### config.mk
export PLATFORM = asap7
export DESIGN_NAME = window_3x3_gen
export DESIGN_NICKNAME = d
export VERILOG_FILES = /design/src/rtl/img_pkg.sv /design/src/rtl/line_buffer.sv /design/src/rtl/window_3x3_gen.sv
export SDC_FILE = /design/constraint.sdc
export NUM_CORES = 1
export LEC_CHECK = 0
export BUFFER_PORTS_ARGS = -buffer_cell BUFx2_ASAP7_75t_R
export CAP_MARGIN = 5
export CORE_MARGIN = 2
export CORE_UTILIZATION = 40
export CORNER = BC
export CTS_CLUSTER_SIZE = 16
export DETAILED_ROUTE_END_ITERATION = 10
export SETUP_SLACK_MARGIN = 15.0
export SYNTH_ARGS = -nofsm -noshare
export SYNTH_HDL_FRONTEND = slang
export SYNTH_SLANG_ARGS = --single-unit
### constraint.sdc
# times in ps, capacitances in fF
create_clock -name clk -period 290 [get_ports clk]
set_input_delay 43.5 -clock clk [delete_from_list [all_inputs] [get_ports clk]]
set_output_delay 43.5 -clock clk [all_outputs]
set_load 5 [all_outputs]
### src/rtl/img_pkg.sv
// Shared image-processing types: pixel and 3x3 window layout used by both the
// window generator and the downstream smoothening stage, plus the generator's
// FSM encodings and the window shift helper.
package img_pkg;

    localparam int PIX_W = 8;
    localparam int WIN_N = 9;

    typedef logic [PIX_W-1:0] pixel_t;

    // Index 0 is top-left, index 8 is bottom-right, row-major.
    typedef pixel_t [0:WIN_N-1] window_t;

    // Window generator FSM encodings.
    localparam logic [1:0] ST_IDLE = 2'd0;
    localparam logic [1:0] ST_FILL = 2'd1;
    localparam logic [1:0] ST_RUN  = 2'd2;
    localparam logic [1:0] ST_DONE = 2'd3;

    // Shift the window one column left and insert a new right-hand column
    // (top from the oldest line, bottom from the incoming pixel).
    function automatic window_t shift_window(
        input window_t w,
        input pixel_t  top,
        input pixel_t  mid,
        input pixel_t  bot
    );
        window_t r;
        r[0] = w[1];
        r[1] = w[2];
        r[2] = top;
        r[3] = w[4];
        r[4] = w[5];
        r[5] = mid;
        r[6] = w[7];
        r[7] = w[8];
        r[8] = bot;
        return r;
    endfunction

endpackage

### src/rtl/line_buffer.sv
// One image row of pixel storage. Read is asynchronous from the same address
// that is written, so a read-then-overwrite happens in a single accepted cycle.
module line_buffer
    import img_pkg::*;
#(
    parameter int DEPTH = 64,
    localparam int AW = (DEPTH > 1) ? $clog2(DEPTH) : 1
) (
    input  logic          clk,
    input  logic          wr_en,
    input  logic [AW-1:0] addr,
    input  pixel_t        wr_data,
    output pixel_t        rd_data
);

    pixel_t mem_r [0:DEPTH-1];

    // Store the incoming pixel at the current column; contents are never reset.
    always_ff @(posedge clk) begin
        if (wr_en) begin
            mem_r[addr] <= wr_data;
        end
    end

    assign rd_data = mem_r[addr];

endmodule

### src/rtl/window_3x3_gen.sv
// Builds 3x3 neighbourhood windows from a raster pixel stream. Two line
// buffers hold the previous two rows; a 3x3 register array shifts one column
// per accepted pixel. Windows are emitted only for interior centres.
module window_3x3_gen
    import img_pkg::*;
#(
    parameter int IMG_W = 64,
    parameter int IMG_H = 128
) (
    input  logic    clk,
    input  logic    reset,
    input  pixel_t  pix_in,
    input  logic    pix_valid,
    input  logic    stall,
    output logic    pix_ready,
    output window_t win_out,
    output logic    win_valid,
    output logic    frame_done
);

    localparam int CW = (IMG_W > 1) ? $clog2(IMG_W) : 1;
    localparam int RW = (IMG_H > 1) ? $clog2(IMG_H) : 1;

    localparam logic [CW-1:0] COL_ZERO = {CW{1'b0}};
    localparam logic [CW-1:0] COL_ONE  = CW'(1);
    localparam logic [CW-1:0] COL_TWO  = CW'(2);
    localparam logic [CW-1:0] COL_LAST = CW'(IMG_W - 1);
    localparam logic [RW-1:0] ROW_ZERO = {RW{1'b0}};
    localparam logic [RW-1:0] ROW_ONE  = RW'(1);
    localparam logic [RW-1:0] ROW_TWO  = RW'(2);
    localparam logic [RW-1:0] ROW_LAST = RW'(IMG_H - 1);

    logic          accept_s;
    logic          col_last_s;
    logic          row_last_s;
    logic          interior_s;
    logic [CW-1:0] col_r;
    logic [RW-1:0] row_r;
    logic [CW-1:0] col_next_s;
    logic [RW-1:0] row_next_s;
    logic [1:0]    state_r;
    logic [1:0]    state_next_s;
    pixel_t        lb1_rd_s;
    pixel_t        lb2_rd_s;
    window_t       win_r;
    window_t       win_shift_s;
    window_t       win_out_r;
    logic          win_valid_r;
    logic          frame_done_r;

    // Backpressure is passed straight through: nothing is taken while stalled.
    assign pix_ready  = ~stall;
    assign accept_s   = pix_valid & ~stall;
    assign col_last_s = (col_r == COL_LAST);
    assign row_last_s = (row_r == ROW_LAST);
    assign interior_s = accept_s & (row_r >= ROW_TWO) & (col_r >= COL_TWO);

    // lb1 holds row r-1; its old content cascades into lb2 (row r-2).
    line_buffer #(.DEPTH(IMG_W)) u_lb1 (
        .clk     (clk),
        .wr_en   (accept_s),
        .addr    (col_r),
        .wr_data (pix_in),
        .rd_data (lb1_rd_s)
    );

    line_buffer #(.DEPTH(IMG_W)) u_lb2 (
        .clk     (clk),
        .wr_en   (accept_s),
        .addr    (col_r),
        .wr_data (lb1_rd_s),
        .rd_data (lb2_rd_s)
    );

    assign win_shift_s = shift_window(win_r, lb2_rd_s, lb1_rd_s, pix_in);

    // Next raster position: column wraps into the next row, last pixel wraps to origin.
    always_comb begin
        col_next_s = col_r;
        row_next_s = row_r;
        if (accept_s) begin
            if (col_last_s) begin
                col_next_s = COL_ZERO;
                if (row_last_s) begin
                    row_next_s = ROW_ZERO;
                end else begin
                    row_next_s = row_r + ROW_ONE;
                end
            end else begin
                col_next_s = col_r + COL_ONE;
                row_next_s = row_r;
            end
        end else begin
            col_next_s = col_r;
            row_next_s = row_r;
        end
    end

    // Frame sequencing; a pixel taken in DONE is already at the origin and starts a new fill.
    always_comb begin
        state_next_s = state_r;
        case (state_r)
            ST_IDLE: begin
                if (accept_s) begin
                    state_next_s = ST_FILL;
                end else begin
                    state_next_s = ST_IDLE;
                end
            end
            ST_FILL: begin
                if (accept_s && (row_r == ROW_TWO) && (col_r == COL_ZERO)) begin
                    state_next_s = ST_RUN;
                end else begin
                    state_next_s = ST_FILL;
                end
            end
            ST_RUN: begin
                if (accept_s && row_last_s && col_last_s) begin
                    state_next_s = ST_DONE;
                end else begin
                    state_next_s = ST_RUN;
                end
            end
            ST_DONE: begin
                if (accept_s) begin
                    state_next_s = ST_FILL;
                end else begin
                    state_next_s = ST_IDLE;
                end
            end
            default: begin
                state_next_s = ST_IDLE;
            end
        endcase
    end

    // Raster position counters, frozen while stalled.
    always_ff @(posedge clk or negedge reset) begin
        if (!reset) begin
            col_r <= COL_ZERO;
            row_r <= ROW_ZERO;
        end else if (!stall) begin
            col_r <= col_next_s;
            row_r <= row_next_s;
        end
    end

    // FSM state and the frame_done pulse that marks the DONE cycle.
    always_ff @(posedge clk or negedge reset) begin
        if (!reset) begin
            state_r      <= ST_IDLE;
            frame_done_r <= 1'b0;
        end else if (!stall) begin
            state_r      <= state_next_s;
            frame_done_r <= (state_next_s == ST_DONE);
        end
    end

    // 3x3 shift array, advanced by one column per accepted pixel.
    always_ff @(posedge clk or negedge reset) begin
        if (!reset) begin
            win_r <= '{default: 8'd0};
        end else if (accept_s) begin
            win_r <= win_shift_s;
        end
    end

    // Output window register: loaded only for interior centres, valid for one cycle.
    always_ff @(posedge clk or negedge reset) begin
        if (!reset) begin
            win_out_r   <= '{default: 8'd0};
            win_valid_r <= 1'b0;
        end else if (!stall) begin
            win_valid_r <= interior_s;
            if (interior_s) begin
                win_out_r <= win_shift_s;
            end
        end
    end

    assign win_out    = win_out_r;
    assign win_valid  = win_valid_r;
    assign frame_done = frame_done_r;

endmodule
[Word-level counts from Yosys, hierarchy flattened]
Memories as Yosys holds them, arrays and structs flattened.
Cells that the tools add are included.
W data, S select, Z words.
Storage, ports and cells
  register bits after elaboration: 137
  RAM bits: 1024
  input bits: 12
  output and inout bits: 75
  word-level logic and storage cells: 55
  memories kept: 2
Memory list
  u_lb1.mem_r: words 64, width 8, read ports 1, clocked after memory_dff 0, write ports 1, RTL line line_buffer.sv:16  | pixel_t mem_r [0:DEPTH-1];
  u_lb2.mem_r: words 64, width 8, read ports 1, clocked after memory_dff 0, write ports 1, RTL line line_buffer.sv:16
Cells by class
  add/sub/neg operators: 2
  $lt $le $gt $ge: 2
  eq/ne operators: 7
  muxes and demuxes: 8
  bitwise operators: 4
  reduce and logical (&&, ||, !) cells: 10
Operators by type and width (number)
  $add A7 B1 Y7 const B: 1
  $eq A7 B2 Y1 const B: 1
  $eq A7 B7 Y1 const B: 1
  $ge A7 B2 Y1 const B: 1
  $mux W7: 1
  $add A6 B1 Y6 const B: 1
  $eq A2 B2 Y1 const B: 3
  $eq A6 B6 Y1 const B: 1
  $ge A6 B2 Y1 const B: 1
  $logic_not A6 Y1: 1
  $mux W6: 1
  $pmux W2 S3: 1
  $logic_and A1 B1 Y1: 4
  $mux W1: 4
  $reduce_and A2 Y1: 2
  $and A1 B1 Y1: 3
  $reduce_and A3 Y1: 1
  $eq A2 B1 Y1 const B: 1
  $logic_not A2 Y1: 1
  $mux W2: 1
  $reduce_or A2 Y1: 1
  $not A1 Y1: 1

[Longest topological paths before layout]
Gate-level depths: netlist of the first run.
  word-level depth: 7
  mapped depth: 13
  mapped depth without buffers: 7

[Modules after synthesis]
From an unflattened synthesis of the first run, not the netlist that was laid out.
Unflattened totals
  cells, all modules: 5313
  area, all modules: 747.079 µm²
Modules (own cells, without submodules)
  line_buffer: times used 2, cells an instance 2387, area an instance 330.324 µm², sequential area each 149.299 µm²
  window_3x3_gen: times used 1, cells an instance 539, area an instance 86.430 µm², sequential area each 51.934 µm²

[Least setup slack after synthesis of the first run]
OpenSTA, ideal clock, no wires.
  path type: register to register
  start point: register col_r[2]
  end point: memory u_lb2.mem_r[63][0] (netlist bit)
  setup time: 12.3 ps
  data arrival time: 271.0 ps
  required time: 277.7 ps
  path slack: 6.7 ps
  cell stages (with the launch flop): 12
  buffers on the path: 5
  period minus slack after synthesis: 283.3 ps
  cell sequence: DFFASRHQNx1 INVx1 BUFx2 BUFx2 BUFx2 OAI21x1 OA33x2 AOI22x1 AND4x1 BUFx3 BUFx4f AOI21x1
On the way
  cells in the longest elaborated chain, start to end: 1
RTL lines
  start, declared: RTL line window_3x3_gen.sv:37  | logic [CW-1:0] col_r;
  start signal, assigned: RTL line window_3x3_gen.sv:143  | col_r <= col_next_s;
  $mem_v2 Z64 W8
  end, declared: RTL line line_buffer.sv:16
Several ways; a longest one is shown, not always the timed one.

[Worst setup path in the final report of the first run]
  start point: register col_r[1]
  end point: memory u_lb2.mem_r[31][0] (netlist bit)
Same word-level chain as after synthesis.

==> metrics.md, run 1 <==
| Metric | Value |
|---|---|
| Status | finished with violations |
| Failing checks | negative setup slack |
| Yosys reg bits | 1,161 |
| Worst Max-Slew Pin Slew | 197 ps |
| I/O Pins | 87 |
| CTS buffer count | 82 |
| WHS | 13.5 ps |
| Fillers | 9,189 |
| # diodes | 0 |
| DR vias | 57.2k |
| # H-tree levels | 3 |
| Avg Inst Size Synth | 0.134 um2 |
| Final WS setup | -48.1 ps |
| Routed wl M3 | 11.2 mm |
| First-pass GRT wire length | 32.4 mm |
| Post-DP HPWL | 16.0 mm |
| Nets | 6,367 |
| GRT overflow | 0 |
| R2R cell count | 12 |
| Share of layout cells above drive strength 1 | 0.366 |
| DRT iter0 DRCs | 1,192 |
| Max Slew Vio Count | 0 |
| Internal power | 24.0 mW |
| Final period util | 1.17 |
| Fin area | 893 um2 |
| Cell accounting for the most synthesized area | DFFHQNx1 |
| Worst path arrival time | 410 ps |
| Maximum clock path buffer count | 3 |
| Core Rows | 163 |
| CTS tree | done |
| Most common cell after layout, fill and taps aside | DFFHQNx1 |
| Static Leak | 608 nW |
| Pwr dens | 42,100 nW/um2 |
| GP Congestion | 0.594 |
| CTS root buffer | BUFx16f |
| Comb pwr share | 0.519 |
| Leading post-synthesis cells by cell area | DFFHQNx1 (38%), AO21x1 (7.4%), AND2x2 (7.1%) |
| Cells after Synth | 5,862 |
| Pwr Total | 37.6 mW |
| Number of global-route vias before repair | 48.2k |
| First-pass detailed-route iteration total | 4 |
| Critical Path End Type | register |
| Initial Util | 0.403 |
| Placed Cells | 6,584 |
| Sink count of the clock tree | 1,161 |
| WL M4 | 2.67 mm |
| Area Growth Syn to Fin | 13.8% |
| Die area | 2330 um2 |
| Critical path launch point type | register |
| Switching pwr | 13.6 mW |
| Crit path max fanout | 15 |
| Worst skew pair latency | 81 ps |
| Largest net degree at the start of global routing | 58 |
| RSZ-0062 raised after global routing | true |
| Total track usage | 0.115 |
| Netlist cell types | 50 |
| Antenna Nets Post-Route | 0 |
| FMAX | 2960 MHz |
| Final min period | 338 ps |
| Mapped cell area | 785 um2 |
| Hold WC Path Type | in2async |
| Clock slew at reported path FFs | 12 ps |
| Setup TNS | -19,251 ps |
| Routed len/inst | 3.42 um |
| Data required, critical path | 362 ps |
| Syn. warnings | 1 |
| Sw Ratio | 0.361 |
| Total wire length | 23.2 mm |
| Placeable core area | 1950 um2 |
| Peak supply drop | 16,800 uV |
| Die H | 48.3 um |
| Rel. slew slack | 0.383 |
| Register area share after synthesis | 0.447 |
| DRC Markers | 0 |
| Wire length on M2 | 8.95 mm |
| Worst setup path category | reg2reg |
| Clk_skew | 10.4 ps |
| Number of port buffers | 86 |
| Reg2reg setup slack | -48 ps |
| Commonest cells after routing, fill and taps aside | DFFHQNx1 (1,024), AO21x1 (666), AND2x2 (635) |
| Synth top area share | 0.380 |
| DR vias/cell | 8.43 |
| Seq pwr share | 0.319 |
| Die width | 48.3 um |
| Maximum Capacitance Violations | 0 |
| Final Non-Filler Cells | 6,784 |
| Setup Viol. Count Final | 792 |
| Placed cell area | 837 um2 |
| Clk network pwr share | 0.162 |
| Final hold violation count | 0 |
-- layer usage --
metal  vias up  track usage  part of all wire
M2       32700        0.276              0.39
M6           2            0            0.0011
M1       20500            -                 -
M3        3696        0.236              0.48
M7           -            0                 0
M4         269       0.0305              0.11
M5          16       0.0140             0.014
-- critical path, cell delays in order, from the launching register on --
cell         delay, ps
DFFASRHQNx1         55
BUFx6f              24
BUFx6f              21
BUFx12f             20
NAND2x1              7
OA211x2             26
OA33x2              36
AOI22x1             21
AND4x2              33
BUFx6f              17
BUFx6f              21
NAND2x1              6
OA21x2              13
-- sequential cells by signal, indices dropped and copies added (netlist names) --
register / count
col_r: 6
frame_done: 1
row_r: 7
state_r: 2
u_lb1.mem_r: 512
u_lb2.mem_r: 512
win_out: 72
win_r: 48
win_valid: 1
-- power groups by stage --
stage | clock network, mW | logic (mW) | registers (mW)
after floorplan | 0 | 13.4 | 12.0
after global placement | 0 | 17.3 | 12.2
after detailed placement | 0 | 17.4 | 12.2
after CTS | 6.11 | 18.7 | 12.0
after global routing | 6.30 | 20.0 | 12.1
final | 6.09 | 19.5 | 12.0
-- area by class of cell --
class                      instances  area (um2)  share of cell area
tap                              408        11.9              0.0133
tie                              137        5.99             0.00671
timing repair buffer             809        94.1               0.105
inverter                         323        14.3              0.0160
multi-input combinational       3841         379               0.424
clock buffer                     102        37.0              0.0415
sequential                      1161         351               0.392
clock inverter                     3       0.437            0.000490
-- repair_timing --
action                     4_1_cts  5_1_grt
cloned                          12        7
hold buffers                    17        0
hold endpoints to repair        99        0
setup endpoints to repair      854     1039
gates resized for setup        133       49
setup buffers                   45       14
pin swaps                       77       44
-- cells by family after synthesis --
group | Yosys count | share of synthesized area
AOI/OAI and AO/OA | 1889 | 0.258
xor gates and xnor gates | 10 | 0.00204
buffers and inverters | 859 | 0.0728
DFF | 1161 | 0.447
other | 1 | 0.0000557
and+or+nand+nor | 1942 | 0.220
-- cells in the mapped netlist, drive strengths merged --
| library cell | instances |
|---|---|
| OR5 | 2 |
| AO211 | 9 |
| OAI21 | 64 |
| OR4 | 81 |
| AOI22 | 9 |
| OA22 | 33 |
| OA222 | 3 |
| XOR2 | 5 |
| AND4 | 19 |
| OA31 | 9 |
| AO33 | 7 |
| XNOR2 | 5 |
| NOR2 | 454 |
| AO31 | 4 |
| AOI221 | 7 |
| AOI211 | 4 |
| OA211 | 225 |
| DFFHQN | 1024 |
| AO32 | 4 |
| AND2 | 639 |
| AND3 | 150 |
| INV | 323 |
| TIEHI | 1 |
| NAND2 | 386 |
| OA21 | 368 |
| AOI21 | 408 |
| NAND3 | 6 |
| NOR3 | 3 |
| OA33 | 9 |
| AO222 | 1 |
| AND5 | 7 |
| OA221 | 3 |
| DFFASRHQN | 137 |
| OR3 | 134 |
| AO221 | 48 |
| OR2 | 61 |
| OAI22 | 8 |
| AO21 | 666 |
| BUF | 536 |
-- metrics by stage --
stage               setup slack (ps)   util
floorplan                       11.5      -
global placement               -36.4  0.430
detailed placement             -34.4  0.430
CTS                            -34.0  0.456
global route                   -45.8  0.459
finish                         -48.1  0.459
-- final timing paths --
path | start | to
max in group asynchronous | reset | win_out[22]
worst max-delay path | col_r[1] | u_lb2.mem_r[31][0]
worst max register to register | col_r[1] | u_lb2.mem_r[31][0]
worst min register to register | u_lb2.mem_r[13][0] | u_lb2.mem_r[13][0]
worst min-delay path | reset | win_r[63]
min in group clk | pix_in[0] | win_r[0]
(Power assumes the default switching activity.)
==> inputs of run 2 (changes only) <==
--- a/config.mk
+++ b/config.mk
@@ -10,8 +10,10 @@
 export CORE_MARGIN = 2
 export CORE_UTILIZATION = 40
 export CORNER = BC
+export CTS_CLUSTER_DIAMETER = 8
 export CTS_CLUSTER_SIZE = 16
 export DETAILED_ROUTE_END_ITERATION = 10
+export PLACE_DENSITY = 0.53
 export SETUP_SLACK_MARGIN = 15.0
 export SYNTH_ARGS = -nofsm -noshare
 export SYNTH_HDL_FRONTEND = slang
==> metrics.md, run 2 (synthesis results as in run 1) <==
| Metric | Value |
|---|---|
| Die H | 48.3 um (unchanged) |
| Nets | 6,443 (+1.2%) |
| Final min period | 344 ps (+5.49 ps) |
| Total wire length | 24.5 mm (+5.7%) |
| Final period util | 1.18 (+0.0189) |
| Hold Path Depth | 4 |
| Post-DP HPWL | 17.2 mm (+7.4%) |
| Worst path arrival time | 405 ps (-5 ps) |
| Status | finished with violations |
| Setup Viol. Count Final | 695 (-12%) |
| Worst setup path category | reg2reg |
| CTS root buffer | BUFx16f |
| Fillers | 9,472 (+3.1%) |
| I/O Pins | 87 (unchanged) |
| Number of port buffers | 86 (unchanged) |
| DRC Markers | 0 (unchanged) |
| Clock slew at reported path FFs | 12 ps (about the same) |
| Maximum Capacitance Violations | 0 (unchanged) |
| Peak supply drop | 14,900 uV (-11%) |
| Share of layout cells above drive strength 1 | 0.378 (+0.0114) |
| Final hold violation count | 0 (unchanged) |
| Die area | 2330 um2 (unchanged) |
| RSZ-0062 raised after global routing | true |
| R2R cell count | 12 (unchanged) |
| Max Slew Vio Count | 0 (unchanged) |
| Routed len/inst | 3.55 um (+3.7%) |
| Failing checks | negative setup slack |
| DR vias | 58.0k (+1.4%) |
| Core Rows | 163 (unchanged) |
| Sink count of the clock tree | 1,161 (unchanged) |
| First-pass GRT wire length | 33.5 mm (+3.5%) |
| GP Congestion | 0.600 (+0.94%) |
| Critical Path End Type | register |
| Initial Util | 0.403 (unchanged) |
| # diodes | 0 (unchanged) |
| Placed cell area | 840 um2 (+0.47%) |
| GRT overflow | 0 (unchanged) |
| Fin area | 916 um2 (+2.6%) |
| Maximum clock path buffer count | 3 (unchanged) |
| Commonest cells after routing, fill and taps aside | DFFHQNx1 (1,024), AO21x1 (665), AND2x2 (632) |
| Data required, critical path | 352 ps (-11 ps) |
| Final WS setup | -53.5 ps (-5.49 ps) |
| Worst Max-Slew Pin Slew | 188 ps (-9.75 ps) |
| Placeable core area | 1950 um2 (unchanged) |
| Most common cell after layout, fill and taps aside | DFFHQNx1 |
| Fin util | 0.471 (+0.0117) |
| Largest net degree at the start of global routing | 45 (-22%) |
| Total track usage | 0.120 (+0.00556) |
| CTS tree | done |
| Die width | 48.3 um (unchanged) |
| Area Growth Syn to Fin | 16.7% |
| Pwr dens | 43,800 nW/um2 (+4.0%) |
| Antenna Nets Post-Route | 0 (unchanged) |
| Crit path max fanout | 24 (+9) |
| Critical path launch point type | register |
| CTS buffer count | 98 (+20%) |
| Worst skew pair latency | 87 ps (+6 ps) |
| DR vias/cell | 8.39 (-0.44%) |
| Static Leak | 627 nW (+3.1%) |
| First-pass detailed-route iteration total | 5 (+1) |
| # H-tree levels | 3 (unchanged) |
| Clk_skew | 15.4 ps (+4.93 ps) |
| Number of global-route vias before repair | 47.6k (-1.2%) |
| DRT iter0 DRCs | 1,154 (-3.2%) |
| Hold WC Path Type | in2reg |
| Rel. slew slack | 0.414 (+0.0305) |
| FMAX | 2910 MHz (-1.6%) |
==> run 2: power breakdown <==
part | leakage [nW] | switching, mW | internal [mW] | total, mW
Combinational | 413 | 10.1 | 10.2 | 20.3
Clock | 54.0 | 2.69 | 5.20 | 7.88
Sequential | 159 | 1.51 | 10.5 | 12.0
==> run 2: layer usage <==
| layer | global-route usage | vias up | routed length [um] | share of wire |
|---|---|---|---|---|
| M3 | 0.242 | 3477 | 11700 | 0.48 |
| M7 | 0 | - | 0 | 0 |
| M1 | - | 20700 | - | - |
| M2 | 0.298 | 33600 | 9970 | 0.41 |
| M6 | 0 | 0 | 0 | 0 |
| M4 | 0.0304 | 275 | 2500 | 0.10 |
| M5 | 0.0148 | 0 | 334 | 0.014 |
==> run 2: per-stage QoR <==
stage               TNS [ps]  total power [mW]  setup slack, ps  hold WS, ps  instances
finish                -23429              40.1            -53.5         14.6       6910
global placement      -14261              29.9            -44.4         35.1       6627
global route          -24470              41.0            -52.6         13.0       6910
floorplan                  0              25.4             11.5         26.6       5998
detailed placement    -14415              29.9            -45.2         35.4       6627
CTS                   -12556              38.7            -32.5         1.24       6856
==> run 2: area by class of cell <==
cell class              instances  area [um2]  share of cell area
clock inverters                37        5.39             0.00589
well taps                     408        11.9              0.0130
inverters                     323        14.2              0.0155
clock buffers                 134        49.4              0.0539
flip-flops and latches       1161         351               0.383
repair buffers                869         100               0.109
tie cells                     137        5.99             0.00654
multi-input cells            3841         379               0.413
==> run 2: final timing paths <==
path	from	end	slack, ps
min in group asynchronous	reset	win_out[55]	17
min reg2reg	u_lb2.mem_r[6][0]	u_lb2.mem_r[6][0]	36
max reg2reg	col_r[1]	win_out[28]	-54
min	pix_in[3]	u_lb1.mem_r[41][3]	15
max in group asynchronous	reset	col_r[5]	191
max	col_r[1]	win_out[28]	-54
==> run 2: critical path, stage by stage (launching register included) <==
cell and delay (ps):
DFFASRHQNx1 45, BUFx3 19, BUFx12f 13, BUFx12f 19, BUFx6f 24, AND2x2 22, AO21x1 15, OA211x2 24
OR5x1 40, AND4x2 21, BUFx3 18, BUFx12f 17, AOI21x1 10
==> run 2: repair_timing <==
| action | CTS | global route |
|---|---|---|
| hold buffers | 18 | 0 |
| endpoints found under the hold margin | 80 | 0 |
| setup endpoints to repair | 835 | 970 |
| gates resized for setup | 92 | 98 |
| setup buffers | 36 | 45 |
| cloned | 4 | 9 |
| pin swaps | 43 | 38 |
==> inputs of run 3 (changes only) <==
--- a/config.mk
+++ b/config.mk
@@ -14,7 +14,7 @@
 export CTS_CLUSTER_SIZE = 16
 export DETAILED_ROUTE_END_ITERATION = 10
 export PLACE_DENSITY = 0.53
-export SETUP_SLACK_MARGIN = 15.0
+export SETUP_SLACK_MARGIN = 50.0
 export SYNTH_ARGS = -nofsm -noshare
 export SYNTH_HDL_FRONTEND = slang
 export SYNTH_SLANG_ARGS = --single-unit
==> metrics.md, run 3 (synthesis results as in run 1) <==
| Metric | Value |
|---|---|
| Hold Crit Endpoint | u_lb1.mem_r[27][2] |
| GP Congestion | 0.598 (-0.23%) |
| CTS buffer count | 105 (+7.1%) |
| Maximum Capacitance Violations | 0 (unchanged) |
| Initial Util | 0.403 (unchanged) |
| DRT iter0 DRCs | 1,220 (+5.7%) |
| Total wire length | 23.8 mm (-2.7%) |
| Max Slew Vio Count | 0 (unchanged) |
| WHS | 15.7 ps (+1.08 ps) |
| Sink count of the clock tree | 1,161 (unchanged) |
| Core Rows | 163 (unchanged) |
| Critical path launch point type | register |
| Final WS setup | -51.7 ps (+1.86 ps) |
| DR vias/cell | 8.30 (-1.1%) |
| Area Growth Syn to Fin | 17.4% |
| Data required, critical path | 352 ps (about the same) |
| Commonest cells after routing, fill and taps aside | DFFHQNx1 (1,024), AO21x1 (664), AND2x2 (623) |
| Hold WC Path Type | in2reg |
| # H-tree levels | 3 (unchanged) |
| First-pass GRT wire length | 32.9 mm (-1.8%) |
| DR vias | 57.3k (-1.1%) |
| Number of port buffers | 86 (unchanged) |
| Total track usage | 0.117 (-0.00302) |
| Worst Setup Slack post-DPL | -41.9 ps (+3.29 ps) |
| Worst setup path category | reg2reg |
| Hold Path Depth | 4 (unchanged) |
| Worst path arrival time | 403 ps (-2 ps) |
| CTS tree | done |
| Hold_sp | pix_in[2] |
| Register area | 351 um2 (unchanged) |
| Maximum clock path buffer count | 3 (unchanged) |
| Placed Cells | 6,640 (+0.20%) |
| Multi-input gate area | 380 um2 (+0.50%) |
| Static Leak | 633 nW (+0.97%) |
| Largest net degree at the start of global routing | 46 (+2.2%) |
| First-pass detailed-route iteration total | 4 (-1) |
| Clk_skew | 11.9 ps (-3.46 ps) |
| Share of layout cells above drive strength 1 | 0.381 (+0.00338) |
| Final period util | 1.18 (-0.00641) |
| R2R cell count | 11 (-1) |
| Die area | 2330 um2 (unchanged) |
| Status | finished with violations |
| # diodes | 0 (unchanged) |
| FMAX | 2930 MHz (+0.54%) |
| Critical Path End Type | register |
| Post-DP HPWL | 16.8 mm (-2.1%) |
| RSZ-0062 raised after global routing | true |
| Placeable core area | 1950 um2 (unchanged) |
| Crit path max fanout | 13 (-46%) |
| Final Non-Filler Cells | 6,910 (unchanged) |
| Routed len/inst | 3.45 um (-2.7%) |
| Most common cell after layout, fill and taps aside | DFFHQNx1 |
| Worst Max-Slew Pin Slew | 173 ps (-14.1 ps) |
| Setup Viol. Count Final | 758 (+9.1%) |
| Reg2reg start | col_r[1] |
| CTS root buffer | BUFx16f |
| Die H | 48.3 um (unchanged) |
| Failing checks | negative setup slack |
| Pwr dens | 43,200 nW/um2 (-1.4%) |
| DRC Markers | 0 (unchanged) |
| R2r endpoint | u_lb2.mem_r[62][1] |
| Final min period | 342 ps (-1.86 ps) |
| Die width | 48.3 um (unchanged) |
| Rel. slew slack | 0.458 (+0.0441) |
| Nets | 6,428 (-0.23%) |
| I/O Pins | 87 (unchanged) |
| GRT overflow | 0 (unchanged) |
| Number of global-route vias before repair | 47.8k (+0.37%) |
| Antenna Nets Post-Route | 0 (unchanged) |
| Final hold violation count | 0 (unchanged) |
| Worst skew pair latency | 84 ps (-3 ps) |
| Reg2reg setup slack | -52 ps (+2 ps) |
| Clock slew at reported path FFs | 14 ps (+2 ps) |
| Peak supply drop | 16,700 uV (+12%) |
| Fillers | 9,545 (+0.77%) |
## run 3: changes by cell type in the layout (fill, tap and decap cells not counted), sizes merged
cell / delta
BUF: -7
CKINVDC: +8
INV: -1
## run 3: metal layers
layer,global-route usage,routed length [um],part of all wire,vias to the layer above
M1,-,-,-,20700
M2,0.290,9810,0.41,33100
M3,0.238,11400,0.48,3336
M4,0.0282,2340,0.098,241
M5,0.0139,300,0.013,2
M6,0,1,0.000042,0
M7,0,0,0,-
## run 3: worst max-delay path: stages (launching register included)
cell	delay, ps
DFFASRHQNx1	53
BUFx3	26
BUFx6f	19
BUFx6f	20
AND2x2	15
AO21x1	16
OAI22x1	16
OA33x2	26
AOI22x1	18
AND5x2	29
BUFx6f	16
AOI21x1	17
## run 3: where the power goes
group / leakage (nW) / internal (mW) / switching, mW
sequential: 159 / 10.5 / 1.52
combinational: 412 / 9.42 / 9.68
clock: 61.3 / 5.87 / 2.85
total: 633 / 25.7 / 14.1
## run 3: worst max-delay path by stage
stage                     startpoint            endpoint
after floorplan             col_r[1]  u_lb2.mem_r[12][4]
after global placement      col_r[1]  u_lb2.mem_r[20][2]
after detailed placement    col_r[1]  u_lb2.mem_r[20][2]
after CTS                   col_r[1]  u_lb2.mem_r[20][2]
after global routing        col_r[1]         win_out[25]
final                       col_r[1]  u_lb2.mem_r[62][1]
## run 3: layout make-up
| cell class | instances | share of cell area |
|---|---|---|
| Tie cell | 137 | 0.00650 |
| Inverter | 323 | 0.0155 |
| Tap cell | 408 | 0.0129 |
| Clock buffer | 149 | 0.0601 |
| Timing Repair Buffer | 847 | 0.103 |
| Multi-Input combinational cell | 3841 | 0.413 |
| Sequential cell | 1161 | 0.380 |
| Clock inverter | 44 | 0.00883 |
## run 3: what timing repair did
item,in CTS,in global routing
hold buffers,23,0
gates cloned,1,13
setup endpoints to repair,1124,1127
pin swaps,21,24
resized for setup,25,84
endpoints found under the hold margin,112,0
setup buffers,10,30
## run 3: metrics by stage
stage	TNS (ps)	cell area, um2	util	total power, mW
after CTS	-13804	913	0.469	38.8
after global routing	-25008	921	0.473	40.7
after global placement	-10852	845	0.434	29.9
after detailed placement	-11561	845	0.434	30.0
final	-21478	921	0.473	39.8
after floorplan	0	803	-	26.1
